==> src/rtl/alu_cmd_ctrl.sv <==
// UART command front-end for an ALU: collects opcode + two little-endian operands,
// issues one ALU request and streams the result (or an error byte) back out.
`timescale 1ns/1ps
module alu_cmd_ctrl #(
   parameter int unsigned OPERAND_WIDTH  = 32,
   parameter int unsigned TIMEOUT_CYCLES = 28000
) (
   input  logic                     clk_i,
   input  logic                     rst_ni,
   input  logic [7:0]               rx_data_i,
   input  logic                     rx_valid_i,
   output logic                     rx_ready_o,
   output logic [7:0]               tx_data_o,
   output logic                     tx_valid_o,
   input  logic                     tx_ready_i,
   output logic [2:0]               alu_op_o,
   output logic [OPERAND_WIDTH-1:0] alu_a_o,
   output logic [OPERAND_WIDTH-1:0] alu_b_o,
   output logic                     alu_valid_o,
   input  logic                     alu_ready_i,
   input  logic [OPERAND_WIDTH-1:0] alu_result_i,
   input  logic                     alu_result_valid_i,
   output logic                     busy_o,
   output logic                     err_o
);

   localparam int unsigned NBYTES = OPERAND_WIDTH / 8;
   localparam int unsigned CNT_W  = $clog2(NBYTES);
   localparam int unsigned IDX_W  = CNT_W + 3;
   localparam int unsigned TMO_W  = $clog2(TIMEOUT_CYCLES);

   localparam logic [2:0] S_IDLE     = 3'd0;
   localparam logic [2:0] S_RX_A     = 3'd1;
   localparam logic [2:0] S_RX_B     = 3'd2;
   localparam logic [2:0] S_ALU_REQ  = 3'd3;
   localparam logic [2:0] S_ALU_WAIT = 3'd4;
   localparam logic [2:0] S_TX_RES   = 3'd5;
   localparam logic [2:0] S_TX_ERR   = 3'd6;

   logic [2:0]               state_q, state_d;
   logic [7:0]               op_q, op_d;
   logic [OPERAND_WIDTH-1:0] a_q, a_d, b_q, b_d, res_q, res_d;
   logic [CNT_W-1:0]         cnt_q, cnt_d, nxt_cnt;
   logic [TMO_W-1:0]         tmo_q, tmo_d;
   logic [7:0]               tx_data_q, tx_data_d;
   logic                     tx_valid_q, tx_valid_d;
   logic                     alu_valid_q, alu_valid_d;
   logic                     busy_q, busy_d;
   logic                     err_q, err_d;
   logic                     rx_acc, tx_acc, last_byte, tmo_hit, op_ok;
   logic [IDX_W-1:0]         byte_idx, nxt_idx;

   // Input is accepted only while collecting a packet.
   assign rx_ready_o = (state_q == S_IDLE) || (state_q == S_RX_A) || (state_q == S_RX_B);

   assign tx_data_o   = tx_data_q;
   assign tx_valid_o  = tx_valid_q;
   assign alu_op_o    = op_q[2:0];
   assign alu_a_o     = a_q;
   assign alu_b_o     = b_q;
   assign alu_valid_o = alu_valid_q;
   assign busy_o      = busy_q;
   assign err_o       = err_q;

   always_comb begin
      state_d     = state_q;
      op_d        = op_q;
      a_d         = a_q;
      b_d         = b_q;
      res_d       = res_q;
      cnt_d       = cnt_q;
      tmo_d       = tmo_q;
      tx_data_d   = tx_data_q;
      tx_valid_d  = tx_valid_q;
      alu_valid_d = alu_valid_q;
      err_d       = 1'b0;
      rx_acc      = rx_valid_i && rx_ready_o;
      tx_acc      = tx_valid_q && tx_ready_i;
      nxt_cnt     = cnt_q + CNT_W'(1);
      byte_idx    = {cnt_q, 3'b000};
      nxt_idx     = {nxt_cnt, 3'b000};
      last_byte   = (cnt_q == CNT_W'(NBYTES - 1));
      tmo_hit     = (tmo_q == TMO_W'(TIMEOUT_CYCLES - 1));
      op_ok       = (op_q[7:3] == 5'd0);

      case (state_q)
         S_IDLE: begin
            if (rx_acc) begin
               op_d    = rx_data_i;
               cnt_d   = '0;
               tmo_d   = '0;
               state_d = S_RX_A;
            end
         end
         S_RX_A, S_RX_B: begin
            if (rx_acc) begin
               tmo_d = '0;
               cnt_d = nxt_cnt;
               if (state_q == S_RX_A) a_d[byte_idx +: 8] = rx_data_i;
               else                   b_d[byte_idx +: 8] = rx_data_i;
               if (last_byte) begin
                  cnt_d = '0;
                  if (state_q == S_RX_A) begin
                     state_d = S_RX_B;
                  end else if (op_ok) begin
                     state_d     = S_ALU_REQ;
                     alu_valid_d = 1'b1;
                  end else begin
                     state_d    = S_TX_ERR;
                     err_d      = 1'b1;
                     tx_data_d  = 8'hEE;
                     tx_valid_d = 1'b1;
                  end
               end
            end else if (tmo_hit) begin
               // Stalled sender: drop the partial packet silently apart from err_o.
               state_d = S_IDLE;
               err_d   = 1'b1;
               a_d     = '0;
               b_d     = '0;
               cnt_d   = '0;
               tmo_d   = '0;
            end else begin
               tmo_d = tmo_q + TMO_W'(1);
            end
         end
         S_ALU_REQ, S_ALU_WAIT: begin
            if (state_q == S_ALU_REQ && alu_ready_i) begin
               alu_valid_d = 1'b0;
               state_d     = S_ALU_WAIT;
            end
            // Result may arrive in the same cycle the request is accepted.
            if (alu_result_valid_i && (state_q == S_ALU_WAIT || alu_ready_i)) begin
               res_d      = alu_result_i;
               tx_data_d  = alu_result_i[7:0];
               tx_valid_d = 1'b1;
               cnt_d      = '0;
               state_d    = S_TX_RES;
            end
         end
         S_TX_RES: begin
            if (tx_acc) begin
               if (last_byte) begin
                  tx_valid_d = 1'b0;
                  cnt_d      = '0;
                  state_d    = S_IDLE;
               end else begin
                  cnt_d     = nxt_cnt;
                  tx_data_d = res_q[nxt_idx +: 8];
               end
            end
         end
         S_TX_ERR: begin
            if (tx_acc) begin
               tx_valid_d = 1'b0;
               state_d    = S_IDLE;
            end
         end
         default: state_d = S_IDLE;
      endcase

      busy_d = (state_d != S_IDLE);
   end

   always_ff @(posedge clk_i or negedge rst_ni) begin
      if (!rst_ni) begin
         state_q     <= S_IDLE;
         op_q        <= '0;
         a_q         <= '0;
         b_q         <= '0;
         res_q       <= '0;
         cnt_q       <= '0;
         tmo_q       <= '0;
         tx_data_q   <= '0;
         tx_valid_q  <= 1'b0;
         alu_valid_q <= 1'b0;
         busy_q      <= 1'b0;
         err_q       <= 1'b0;
      end else begin
         state_q     <= state_d;
         op_q        <= op_d;
         a_q         <= a_d;
         b_q         <= b_d;
         res_q       <= res_d;
         cnt_q       <= cnt_d;
         tmo_q       <= tmo_d;
         tx_data_q   <= tx_data_d;
         tx_valid_q  <= tx_valid_d;
         alu_valid_q <= alu_valid_d;
         busy_q      <= busy_d;
         err_q       <= err_d;
      end
   end

endmodule

==> config.mk <==
export PLATFORM = ihp-sg13g2
export DESIGN_NAME = alu_cmd_ctrl
export DESIGN_NICKNAME = d
export VERILOG_FILES = /design/src/rtl/alu_cmd_ctrl.sv
export SDC_FILE = /design/constraint.sdc
export NUM_CORES = 1
export LEC_CHECK = 0
export BUFFER_PORTS_ARGS = -buffer_cell sg13g2_buf_2
export CAP_MARGIN = 20
export CORE_MARGIN = 20
export CORE_UTILIZATION = 55
export CTS_CLUSTER_SIZE = 4
export DETAILED_ROUTE_END_ITERATION = 12
export GPL_ROUTABILITY_DRIVEN = 0
export PLACE_DENSITY = 0.9
export SLEW_MARGIN = 20
export SYNTH_ARGS = -nofsm -noshare
export SYNTH_HDL_FRONTEND = slang
export SYNTH_SLANG_ARGS = --single-unit
export TNS_END_PERCENT = 1
==> constraint.sdc <==
create_clock -name clk_i -period 2.5 [get_ports clk_i]
set_input_delay 0.125 -clock clk_i [delete_from_list [all_inputs] [get_ports clk_i]]
set_output_delay 0.125 -clock clk_i [all_outputs]
set_load 0.02 [all_outputs]
# Word level (Yosys, flattened, before mapping)

Index checks and enable logic that the tools add are counted.
W data, S select, Z words.

Word-level logic and storage cells: 127
Bits in registers: 136
Output and inout port bits: 80

Shift operators: 3
Add/sub/neg operators: 3
Muxes and demuxes: 59
Reduce and logical (&&, ||, !) cells: 27
Eq/ne operators: 23

Operator list:

| operator                 | count |
|---|---|
| $mux W32                 | 5 |
| $bwmux W32               | 2 |
| $mux W8                  | 7 |
| $mux W15                 | 3 |
| $mux W3                  | 11 |
| $shift A8 B7 Y32 const A | 1 |
| $shiftx A32 B6 Y8        | 1 |
| $shiftx A8 B7 Y32        | 1 |
| $pmux W15 S2             | 1 |
| $ne A2 B2 Y1 const B     | 13 |
| $pmux W8 S3              | 1 |
| $mux W1                  | 19 |
| $add A15 B1 Y15 const B  | 1 |
| $eq A15 B15 Y1 const B   | 1 |
| $pmux W3 S5              | 1 |
| $mux W2                  | 6 |
| $eq A3 B3 Y1 const B     | 3 |
| $reduce_and A9 Y1        | 1 |
| $pmux W2 S4              | 1 |
| $reduce_and A8 Y1        | 1 |
| $reduce_bool A4 Y1       | 2 |
| $neg A5 Y7               | 1 |
| $eq A3 B2 Y1 const B     | 2 |
| $reduce_and A2 Y1        | 3 |
| other kinds (17)         | 27 |

# Logic depth before layout (Yosys ltp)

Gate-level depths: netlist (run 1).

Word-level depth: 7
Gate-level depth with buffers: 9
Depth with buffers taken out: 5

# Worst setup path after synthesis (run 1)

Ideal clock, no wire load.

Path type: register to register
Start: register tmo_q[10]
End: register a_q[14] (netlist: alu_a_o[14])
Cell stages (with the launch flop): 8
Arrival: 1.074 ns
Period minus slack after synthesis: 1.193 ns
Path slack: 1.307 ns
Cell sequence: dfrbpq_1 -> nand4_1 -> nor4_2 -> and3_1 -> buf_4 -> o21ai_1 -> buf_4 -> a21o_1

Longest elaborated chain between the ends: 3

RTL lines:

| element                             | RTL line | source |
|---|---|---|
| from (decl)                         | 44       | `logic [TMO_W-1:0] tmo_q, tmo_d;` |
| from (signal assigned)              | 186      | `tmo_q <= tmo_d;` |
| $eq A15 B15 Y1                      | 83       | `tmo_hit = (tmo_q == TMO_W'(TIMEOUT_CYCLES - 1));` |
| $reduce_bool A2 Y1 (no source line) | n/a      |  |
| $reduce_and A3 Y1 (no source line)  | n/a      |  |
| to (signal assigned)                | 169      | `a_q <= '0;` |
| to (signal assigned)                | 182      | `a_q <= a_d;` |
| to (decl)                           | 42       | `logic [OPERAND_WIDTH-1:0] a_q, a_d, b_q, b_d, res_q, res_d;` |

No other way between the ends.
A chain may end at the register's enable or synchronous reset.

# Worst setup path after layout (run 1)

Start: register state_q[1]
End: register res_q[11]

Longest elaborated chain between the ends: 4
Elaborated cells on any way between the ends: 6
Those cells by class: 2 x eq/ne; 4 x reduce/logical

RTL lines:

| element                              | RTL line | source |
|---|---|---|
| from (decl)                          | 40       | `logic [2:0] state_q, state_d;` |
| from (signal assigned)               | 180      | `state_q <= state_d;` |
| $eq A3 B3 Y1                         | 86, 133  |  |
| $logic_or A1 B1 Y1                   | 133      | `if (alu_result_valid_i && (state_q == S_ALU_WAIT \|\| alu_ready_i)) begin` |
| $logic_and A1 B1 Y1                  | 133      |  |
| $reduce_and A2 Y1 (no source line) * | n/a      |  |
| to (signal assigned)                 | 184      | `res_q <= res_d;` |
| to (decl)                            | 42       |  |

Every way passes the cells marked *; elsewhere a longest branch is shown, timed or not.

==> results of run 1 <==
==> power by group through the flow <==
stage | Combinational, mW | Sequential, mW | Clock (mW)
after floorplan | 1.05 | 4.24 | 0
after global placement | 1.69 | 4.12 | 0
after detailed placement | 1.75 | 4.15 | 0
after CTS | 1.83 | 4.14 | 2.73
after global routing | 1.99 | 4.20 | 2.87
final | 1.86 | 4.15 | 2.77
==> kinds of logic after synthesis <==
family | synth area share [%]
AOI/OAI and AO/OA | 15.8
xor gates and xnor gates | 1.07
buffers and inverters | 6.27
DFF | 54.6
muxes | 9.93
and+or+nand+nor | 12.4
==> stage by stage <==
step | total power [mW] | area (um^2)
after floorplan | 5.28 | 12200
after global placement | 5.81 | 13200
after detailed placement | 5.91 | 13200
after CTS | 8.70 | 15500
after global routing | 9.06 | 15500
final | 8.78 | 15500
==> cells in the mapped netlist <==
library cell | instances | area, um^2
nor4_1 | 5 | 54.4
or4_1 | 1 | 14.5
buf_16 | 2 | 90.7
a221oi_1 | 3 | 43.5
mux2_1 | 50 | 907
xor2_1 | 6 | 87.1
and3_1 | 2 | 25.4
dfrbpq_1 | 136 | 6660
nor3_1 | 7 | 63.5
buf_8 | 2 | 47.2
a21oi_2 | 21 | 305
nand3_1 | 38 | 345
buf_4 | 10 | 145
inv_1 | 33 | 180
a21oi_1 | 46 | 417
a22oi_1 | 14 | 152
nand2b_2 | 1 | 14.5
xnor2_1 | 3 | 43.5
nand2b_1 | 13 | 118
nor2b_1 | 10 | 90.7
nor2_1 | 32 | 232
nand4_1 | 8 | 87.1
a21o_1 | 52 | 660
nor2_2 | 3 | 32.7
mux4_1 | 8 | 305
and2_1 | 7 | 63.5
or2_1 | 1 | 9.07
nand2_1 | 37 | 269
o21ai_1 | 38 | 345
nand3b_1 | 2 | 25.4
buf_1 | 18 | 131
buf_2 | 19 | 172
nor4_2 | 3 | 65.3
==> final timing paths <==
path                             start           to
max reg2reg                 state_q[1]    res_q[11]
min in group asynchronous       rst_ni   tx_valid_o
max in group asynchronous       rst_ni  alu_a_o[27]
min                         rx_valid_i     cnt_q[0]
min reg2reg                alu_b_o[26]  alu_b_o[26]
max                         state_q[1]    res_q[11]
==> cells in the final DEF, fill, tap and decap left out, types with 21 or more instances in the layout <==
cell,count
a21o_1,52
a21oi_1,46
a21oi_2,21
buf_1,64
buf_2,126
buf_8,33
dfrbpq_1,136
dlygate4sd3_1,42
inv_1,41
mux2_1,50
nand2_1,37
nand3_1,38
nor2_1,32
o21ai_1,38
==> layout make-up <==
cell class	instances	area (um^2)
multi-input combinational	411	4780
clock inverter	8	43.5
fill	822	5850
sequential	136	6660
timing repair buffer	232	2290
clock buffer	49	1500
inverter	33	180
==> flip-flops by register name, indices dropped and copies added, names as in the netlist <==
signal,flops
state_q,3
tmo_q,15
alu_b_o,32
alu_a_o,32
alu_valid_o,1
tx_data_o,8
tx_valid_o,1
err_o,1
op_q,8
cnt_q,2
res_q,32
busy_o,1
==> worst reg2reg max path: stages, from the launching register on <==
cell      delay [ps]
dfrbpq_1         240
buf_1            160
buf_1            150
nand3b_1         150
or2_1            160
a21oi_1          370
buf_2            230
buf_1            230
mux2_1           240
==> routing by layer <==
metal / track usage (%) / vias up / share of wire (%)
Metal5: 0 / - / 0.18
Metal4: 1.06 / 6 / 7.6
Metal3: 14.8 / 346 / 39
Metal2: 29.9 / 2891 / 53
Metal1: - / 2803 / -
==> impl_metrics.tcl, run 1 <==
set metrics [dict create \
    outcome "finished, violations left" \
    violations "fanout limit" \
    synth-seq-cells 136 \
    final_max_slew_viol_count 0 \
    final_nets 909 \
    cp.required_ps 2740 \
    clk_path_buf_depth 3 \
    wl_mm 29.7 \
    avgSynthCellArea_um2 19.3 \
    dieArea_mm2 0.0357 \
    post-route-util_pct 72.6 \
    cts_resized 0 \
    stdcell_count 869 \
    wl_metal4_mm 2.25 \
    dr_wl_metal3_mm 11.6 \
    regToRegSetupSlack_ps 450 \
    swShare_pct 24.6 \
    htreeDepth 5 \
    grt_max_degree 17 \
    row_count 38 \
    fmax_mhz 488 \
    path_common_cell "buf_1" \
    post-cts-setup-buffers 0 \
    vias 6046 \
    setup_viol 0 \
    cts_num_sinks 136 \
    crit_cells 8 \
    fin_crit_ps 2050 \
    finalHoldViolations 0 \
    relSlewSlack_pct 79.0 \
    cpMaxStageDelayCell "a21oi_1" \
    hold_depth 4 \
    start_util_pct 57.3 \
    cp-end-kind "flop" \
    diodes 0 \
    clkSlewWorstSetupHoldPaths_ps 30 \
    die_h_um 189 \
    drc 0 \
    cp_num_buf_inv 4 \
    leakage_nw 511 \
    cap_violations 0 \
    hold_slack_ps 160 \
    netlist_area_mm2 0.0122 \
    viasPerCell 6.96 \
    nWellTaps 0 \
    cp-start-kind "flop" \
    cts_tree "done" \
    cts-buffers-inserted 49 \
    cp_top_family "buffers and inverters" \
    ios 126 \
    area_growth_pct 26.7 \
    p_seq_share_pct 47.3 \
    rr_worst_depth 8 \
    crit_fanout 8 \
    gr-total-overflow 0 \
    hold_buffers 42 \
    place_ws_ps 571 \
    post-route-period-util_pct 81.9 \
    p_int_mw 6.62 \
    finalSetupTns_ps 0 \
    clock_latency_ps 370 \
    antenna_found_initial 0 \
    p_switching_mw 2.16 \
    grt_pass1_wl_mm 45.0 \
    drv_fanout 1 \
    min_path_type "in -> reg" \
    cp_slowest_stage_delay_ps 370 \
    syn-num-nets 677 \
    drt_iter0_drc 436 \
    rsz0062_at_grt "false" \
    place_hpwl_mm 19.4 \
    power_frac_comb_pct 21.2 \
    grt_pass1_vias 6086 \
    path_class "reg -> reg" \
    ir_drop_uv 13900 \
    wl_metal2_mm 15.8 \
    clkPwrFrac_pct 31.5 \
    placed_cells 770 \
    power_density_mw_per_mm2 568 \
    clock-root-buffer "buf_8" \
    crit_chain "buf_1 > buf_1 > nand3b_1 > or2_1 > a21oi_1 > buf_2 > buf_1 > mux2_1" \
    worst_slew_pin_slew_ps 528 \
    dr.pass1.iters 5 \
    synth.distinct_cells 33 \
    critPathArrivalTime_ps 2280 \
    drtAntennaViolNets 0 \
    coreArea_mm2 0.0213 \
    drive_gt1_share_pct 23.4 \
    io_buffers 125 \
    die_x_um 189 \
    ys_seq_area_share_pct 54.6 \
    worst_slack_ps 453 \
    ys_warn_count 1 \
    syn_inst 631 \
    finClkSkew_ps 14.7 \
    wl_per_cell_um 34.1 \
    grt_usage_pct 11.0 \
]
Note: power is estimated with default switching activity, not from simulation.
==> run 2, diff against run 1 <==
ABC_AREA = 1   (was unset)
CORE_UTILIZATION = 50   (was 55)
PLACE_DENSITY = 0.88   (was 0.9)
clock period = 1.8 ns   (was 2.5 ns; I/O delays follow)
==> impl_metrics.tcl, run 2 <==
set metrics [dict create \
    cp-start-kind "flop" \
    drtAntennaViolNets 0 \
    worst_slew_pin_slew_ps 271 \
    place_hpwl_mm 18.6 \
    crit_fanout 8 \
    cp-end-kind "flop" \
    synthFlopType "dfrbpq_1" \
    cts-buffers-inserted 49 \
    grt_pass1_vias 5402 \
    final_nets 852 \
    nWellTaps 0 \
    drc 0 \
    die_x_um 190 \
    clock-root-buffer "buf_8" \
    antenna_found_initial 0 \
    fillerInstances 866 \
    final_cell_mix "dfrbpq_1 (136), buf_2 (129), mux2_1 (94), inv_1 (60), buf_1 (57)" \
    ir_drop_uv 10200 \
    avgSynthCellArea_um2 20.0 \
    grt_max_degree 17 \
    wl_per_cell_um 33.4 \
    clkSlewWorstSetupHoldPaths_ps 30 \
    total_power_mw 11.2 \
    finClkSkew_ps 16.1 \
    dr.pass1.iters 5 \
    syn_inst 560 \
    cts_tree "done" \
    synth.distinct_cells 29 \
    vias 5425 \
    cap_violations 0 \
    drive_gt1_share_pct 25.0 \
    htreeDepth 5 \
    diodes 0 \
    cp.required_ps 2040 \
    synth.top_cell.area_share_pct 59.6 \
    clock_latency_ps 370 \
    yosysTopAreaCell "dfrbpq_1" \
    wl_metal2_mm 14.5 \
    path_class "reg -> reg" \
    ys_seq_area_share_pct 59.6 \
    area_growth_pct 30.9 \
    placed_cells 717 \
    outcome "finished, violations left" \
    synth-seq-cells 136 \
    gr-total-overflow 0 \
    synth_common_cells "dfrbpq_1 (136), mux2_1 (94), inv_1 (52)" \
    ios 126 \
    yosysMostFrequentCell "dfrbpq_1" \
    wl_mm 27.1 \
    netlist_area_mm2 0.0112 \
    finalHoldViolations 0 \
    fmax_mhz 587 \
    power_density_mw_per_mm2 767 \
    dr_wl_metal3_mm 10.6 \
    setup_viol 0 \
    violations "fanout limit" \
    die_h_um 190 \
    grt_usage_pct 9.96 \
    layout_commonest_cell "dfrbpq_1" \
    io_buffers 125 \
    synth.area.top_cells "dfrbpq_1 (60%), mux2_1 (15%), nor2_1 (3.2%)" \
    final_max_slew_viol_count 0 \
    coreArea_mm2 0.0214 \
    drv_fanout 1 \
    seqCellArea_mm2 0.00666 \
    start_util_pct 52.1 \
    clk_path_buf_depth 3 \
    dieArea_mm2 0.0359 \
    multi_input_area_mm2 0.00394 \
    ys_warn_count 1 \
    drt_iter0_drc 453 \
    syn-num-nets 606 \
    highest_layer "Metal5" \
    min_path_type "in -> reg" \
    leakage_nw 565 \
    grt_pass1_wl_mm 40.4 \
    viasPerCell 6.68 \
    critPathArrivalTime_ps 1940 \
    wl_metal4_mm 2.02 \
    row_count 38 \
    stdcell_count 812 \
    fin_crit_ps 1700 \
    relSlewSlack_pct 89.2 \
    cts_num_sinks 136 \
    post-route-period-util_pct 94.6 \
]
-- run 2: routing by layer --
layer   GRT usage (%)  vias up
Metal1              -     2544
Metal2           27.1     2580
Metal3           13.9      299
Metal4          0.409        2
Metal5              0        -
-- run 2: path summary, 6_finish.rpt --
check / slack [ps] / endpoint / depth (start not counted) / start
max reg2reg: 100 / alu_b_o[31] / 10 / state_q[1]
max in group asynchronous: 720 / alu_b_o[6] / 5 / rst_ni
min: 10 / op_q[0] / 3 / rx_data_i[0]
min in group asynchronous: 330 / alu_b_o[23] / 2 / rst_ni
max: 100 / alu_b_o[31] / 10 / state_q[1]
min reg2reg: 290 / res_q[0] / 2 / res_q[0]
-- run 2: metrics by stage --
step                area [um^2]  utilization (%)  hold WS [ps]  worst slack (ps)  TNS (ps)
CTS                       14600             68.1          7.11               119         0
global placement          12500             58.3           279               255         0
detailed placement        12500             58.3           283               178         0
global route              14600             68.3          23.6             -20.9     -80.3
finish                    14600             68.3          13.9              97.3         0
floorplan                 11200                -           187               366         0
-- run 2: cell type report --
cell class	count	share of cell area, %
timing repair buffer	221	14.7
sequential	136	45.5
inverter	58	2.28
clock inverter	8	0.297
multi-input combinational	340	26.9
clock buffer	49	10.3
-- run 2: cell families after synthesis --
kind of cell	Yosys count	share of synthesized area [%]
AND/OR/NAND/NOR	159	12.1
flip-flops	136	59.6
multiplexers	94	15.3
AO/OA/AOI/OAI	86	7.69
buffers and inverters	84	5.21
XOR/XNOR	1	0.130
-- run 2: power by group --
part | total (mW) | switching, mW | internal, mW
sequential | 5.49 | 0.319 | 5.17
clock | 3.79 | 1.14 | 2.64
combinational | 1.96 | 1.17 | 0.794
-- run 2: worst max-delay path, stage by stage (launching register included) --
cell      delay, ps
dfrbpq_1        210
a21oi_2         100
inv_2            60
nor2_2          160
buf_1           210
nand3_1         130
nand2_1          90
inv_2            60
a21oi_1          80
buf_1           240
mux2_1          220
-- run 2: what timing repair did --
action | CTS | global route
gates resized for setup | 0 | 3
hold buffers | 34 | 0
setup buffers | 0 | 4
hold endpoints to repair | 36 | 0
endpoints found under the setup margin | 0 | 8
==> run 3, diff against run 2 <==
MAX_ROUTING_LAYER = Metal4   (was unset)
==> impl_metrics.tcl, run 3 (synthesis results as in run 2) <==
set metrics [dict create \
    final_nets 852 \
    rr_worst_depth 10 \
    antenna_found_initial 0 \
    startpoint "state_q[1]" \
    hold_depth 3 \
    power_frac_comb_pct 17.4 \
    p_switching_mw 2.63 \
    wl_mm 27.1 \
    diodes 0 \
    hold_slack_ps 14.6 \
    violations "fanout limit" \
    power_density_mw_per_mm2 767 \
    start_util_pct 52.1 \
    post-route-period-util_pct 97.7 \
    clkSlewWorstSetupHoldPaths_ps 30 \
    fmax_mhz 569 \
    cap_violations 0 \
    hold_path_startpoint "rx_data_i[0]" \
    grt_max_degree 17 \
    area_growth_pct 30.9 \
    finalInstanceArea_mm2 0.0146 \
    viasPerCell 6.67 \
    p_seq_share_pct 48.9 \
    nWellTaps 0 \
    drtAntennaViolNets 0 \
    ir_drop_uv 10200 \
    vias 5418 \
    row_count 38 \
    p_int_mw 8.61 \
    dieArea_mm2 0.0359 \
    cp.required_ps 2040 \
    die_h_um 190 \
    relSlewSlack_pct 89.1 \
    coreArea_mm2 0.0214 \
    setup_viol 0 \
    clock-root-buffer "buf_8" \
    finClkSkew_ps 9.38 \
    wl_per_cell_um 33.4 \
    die_x_um 190 \
    gr-total-overflow 0 \
    cts_num_sinks 136 \
    fin_crit_ps 1760 \
    hold_end "op_q[0]" \
    place_hpwl_mm 18.6 \
    clkPwrFrac_pct 33.7 \
    drt_iter0_drc 445 \
    regToRegSetupSlack_ps 40 \
    drc 0 \
    path_class "reg -> reg" \
    placedInstanceArea_mm2 0.0125 \
    dr.pass1.iters 4 \
    worst_slew_pin_slew_ps 274 \
    grt_usage_pct 13.8 \
    finalHoldViolations 0 \
    clk_path_buf_depth 3 \
    io_buffers 125 \
    final_max_slew_viol_count 0 \
    drive_gt1_share_pct 24.9 \
    cts_tree "done" \
    cts-buffers-inserted 49 \
    htreeDepth 5 \
    leakage_nw 565 \
    cp-start-kind "flop" \
    reg2reg_from "state_q[1]" \
    drv_fanout 1 \
    r2r_end "alu_b_o[31]" \
    grt_pass1_wl_mm 40.6 \
    outcome "finished, violations left" \
    final_cell_mix "dfrbpq_1 (136), buf_2 (128), mux2_1 (94), inv_1 (60), buf_1 (58)" \
    ios 126 \
    critPathArrivalTime_ps 2000 \
    cp-end-kind "flop" \
    crit_fanout 8 \
    swShare_pct 23.4 \
    grt_pass1_vias 5413 \
    layout_commonest_cell "dfrbpq_1" \
    clock_latency_ps 370 \
    min_path_type "in -> reg" \
]
==> run 3: final cells by class <==
type | instances | area [um^2]
inverter | 58 | 334
clock inverter | 8 | 43.5
fill | 866 | 6800
timing repair buffer | 221 | 2150
clock buffer | 49 | 1500
sequential | 136 | 6660
multi-input combinational | 340 | 3940
==> run 3: power by group through the flow <==
stage | combinational (mW) | clock (mW) | sequential (mW)
3_5_place_dp | 1.78 | 0 | 5.50
2_1_floorplan | 0.975 | 0 | 5.58
5_1_grt | 2.11 | 3.93 | 5.54
3_3_place_gp | 1.72 | 0 | 5.47
4_1_cts | 1.88 | 3.77 | 5.48
6_report | 1.96 | 3.78 | 5.50
==> run 3: worst max path at each step <==
stage              endpoint  slack, ps  cells past startpoint
6_report        alu_b_o[31]         40                     10
3_5_place_dp   tx_data_o[1]        180                     12
5_1_grt         alu_b_o[28]        -30                     10
4_1_cts            cnt_q[1]        120                     11
2_1_floorplan   alu_b_o[24]        370                     13
3_3_place_gp   tx_data_o[5]        250                     12
==> run 3: layer usage <==
metal,global-route usage (%),wire length [um],vias to the layer above
Metal1,-,-,2539
Metal2,27.1,14500,2568
Metal3,14.0,10600,311
Metal4,0.409,2000,0
Metal5,-,0,-
==> run 3: per-stage QoR <==
| stage | setup slack, ps | TNS (ps) | instances | total power, mW | util, % |
|---|---|---|---|---|---|
| CTS | 119 | 0 | 808 | 11.1 | 68.1 |
| floorplan | 366 | 0 | 560 | 6.56 | - |
| global placement | 255 | 0 | 717 | 7.19 | 58.3 |
| detailed placement | 178 | 0 | 717 | 7.29 | 58.3 |
| global route | -29.4 | -130 | 812 | 11.6 | 68.3 |
| finish | 42.2 | 0 | 812 | 11.2 | 68.3 |
==> run 3: repair_timing <==
item	4_1_cts	5_1_grt
hold buffers	34	0
resized for setup	0	2
setup buffers	0	4
endpoints found under the hold margin	36	0
setup endpoints to repair	0	6
==> run 3: worst max-delay path, cell delays in order (launching register included) <==
cell and delay (ps):
dfrbpq_1 210, a21oi_2 100, inv_2 60, nor2_2 160, buf_1 220, nand3_1 140, nand2_1 90, inv_2 70
a21oi_1 100, buf_1 250, mux2_1 220
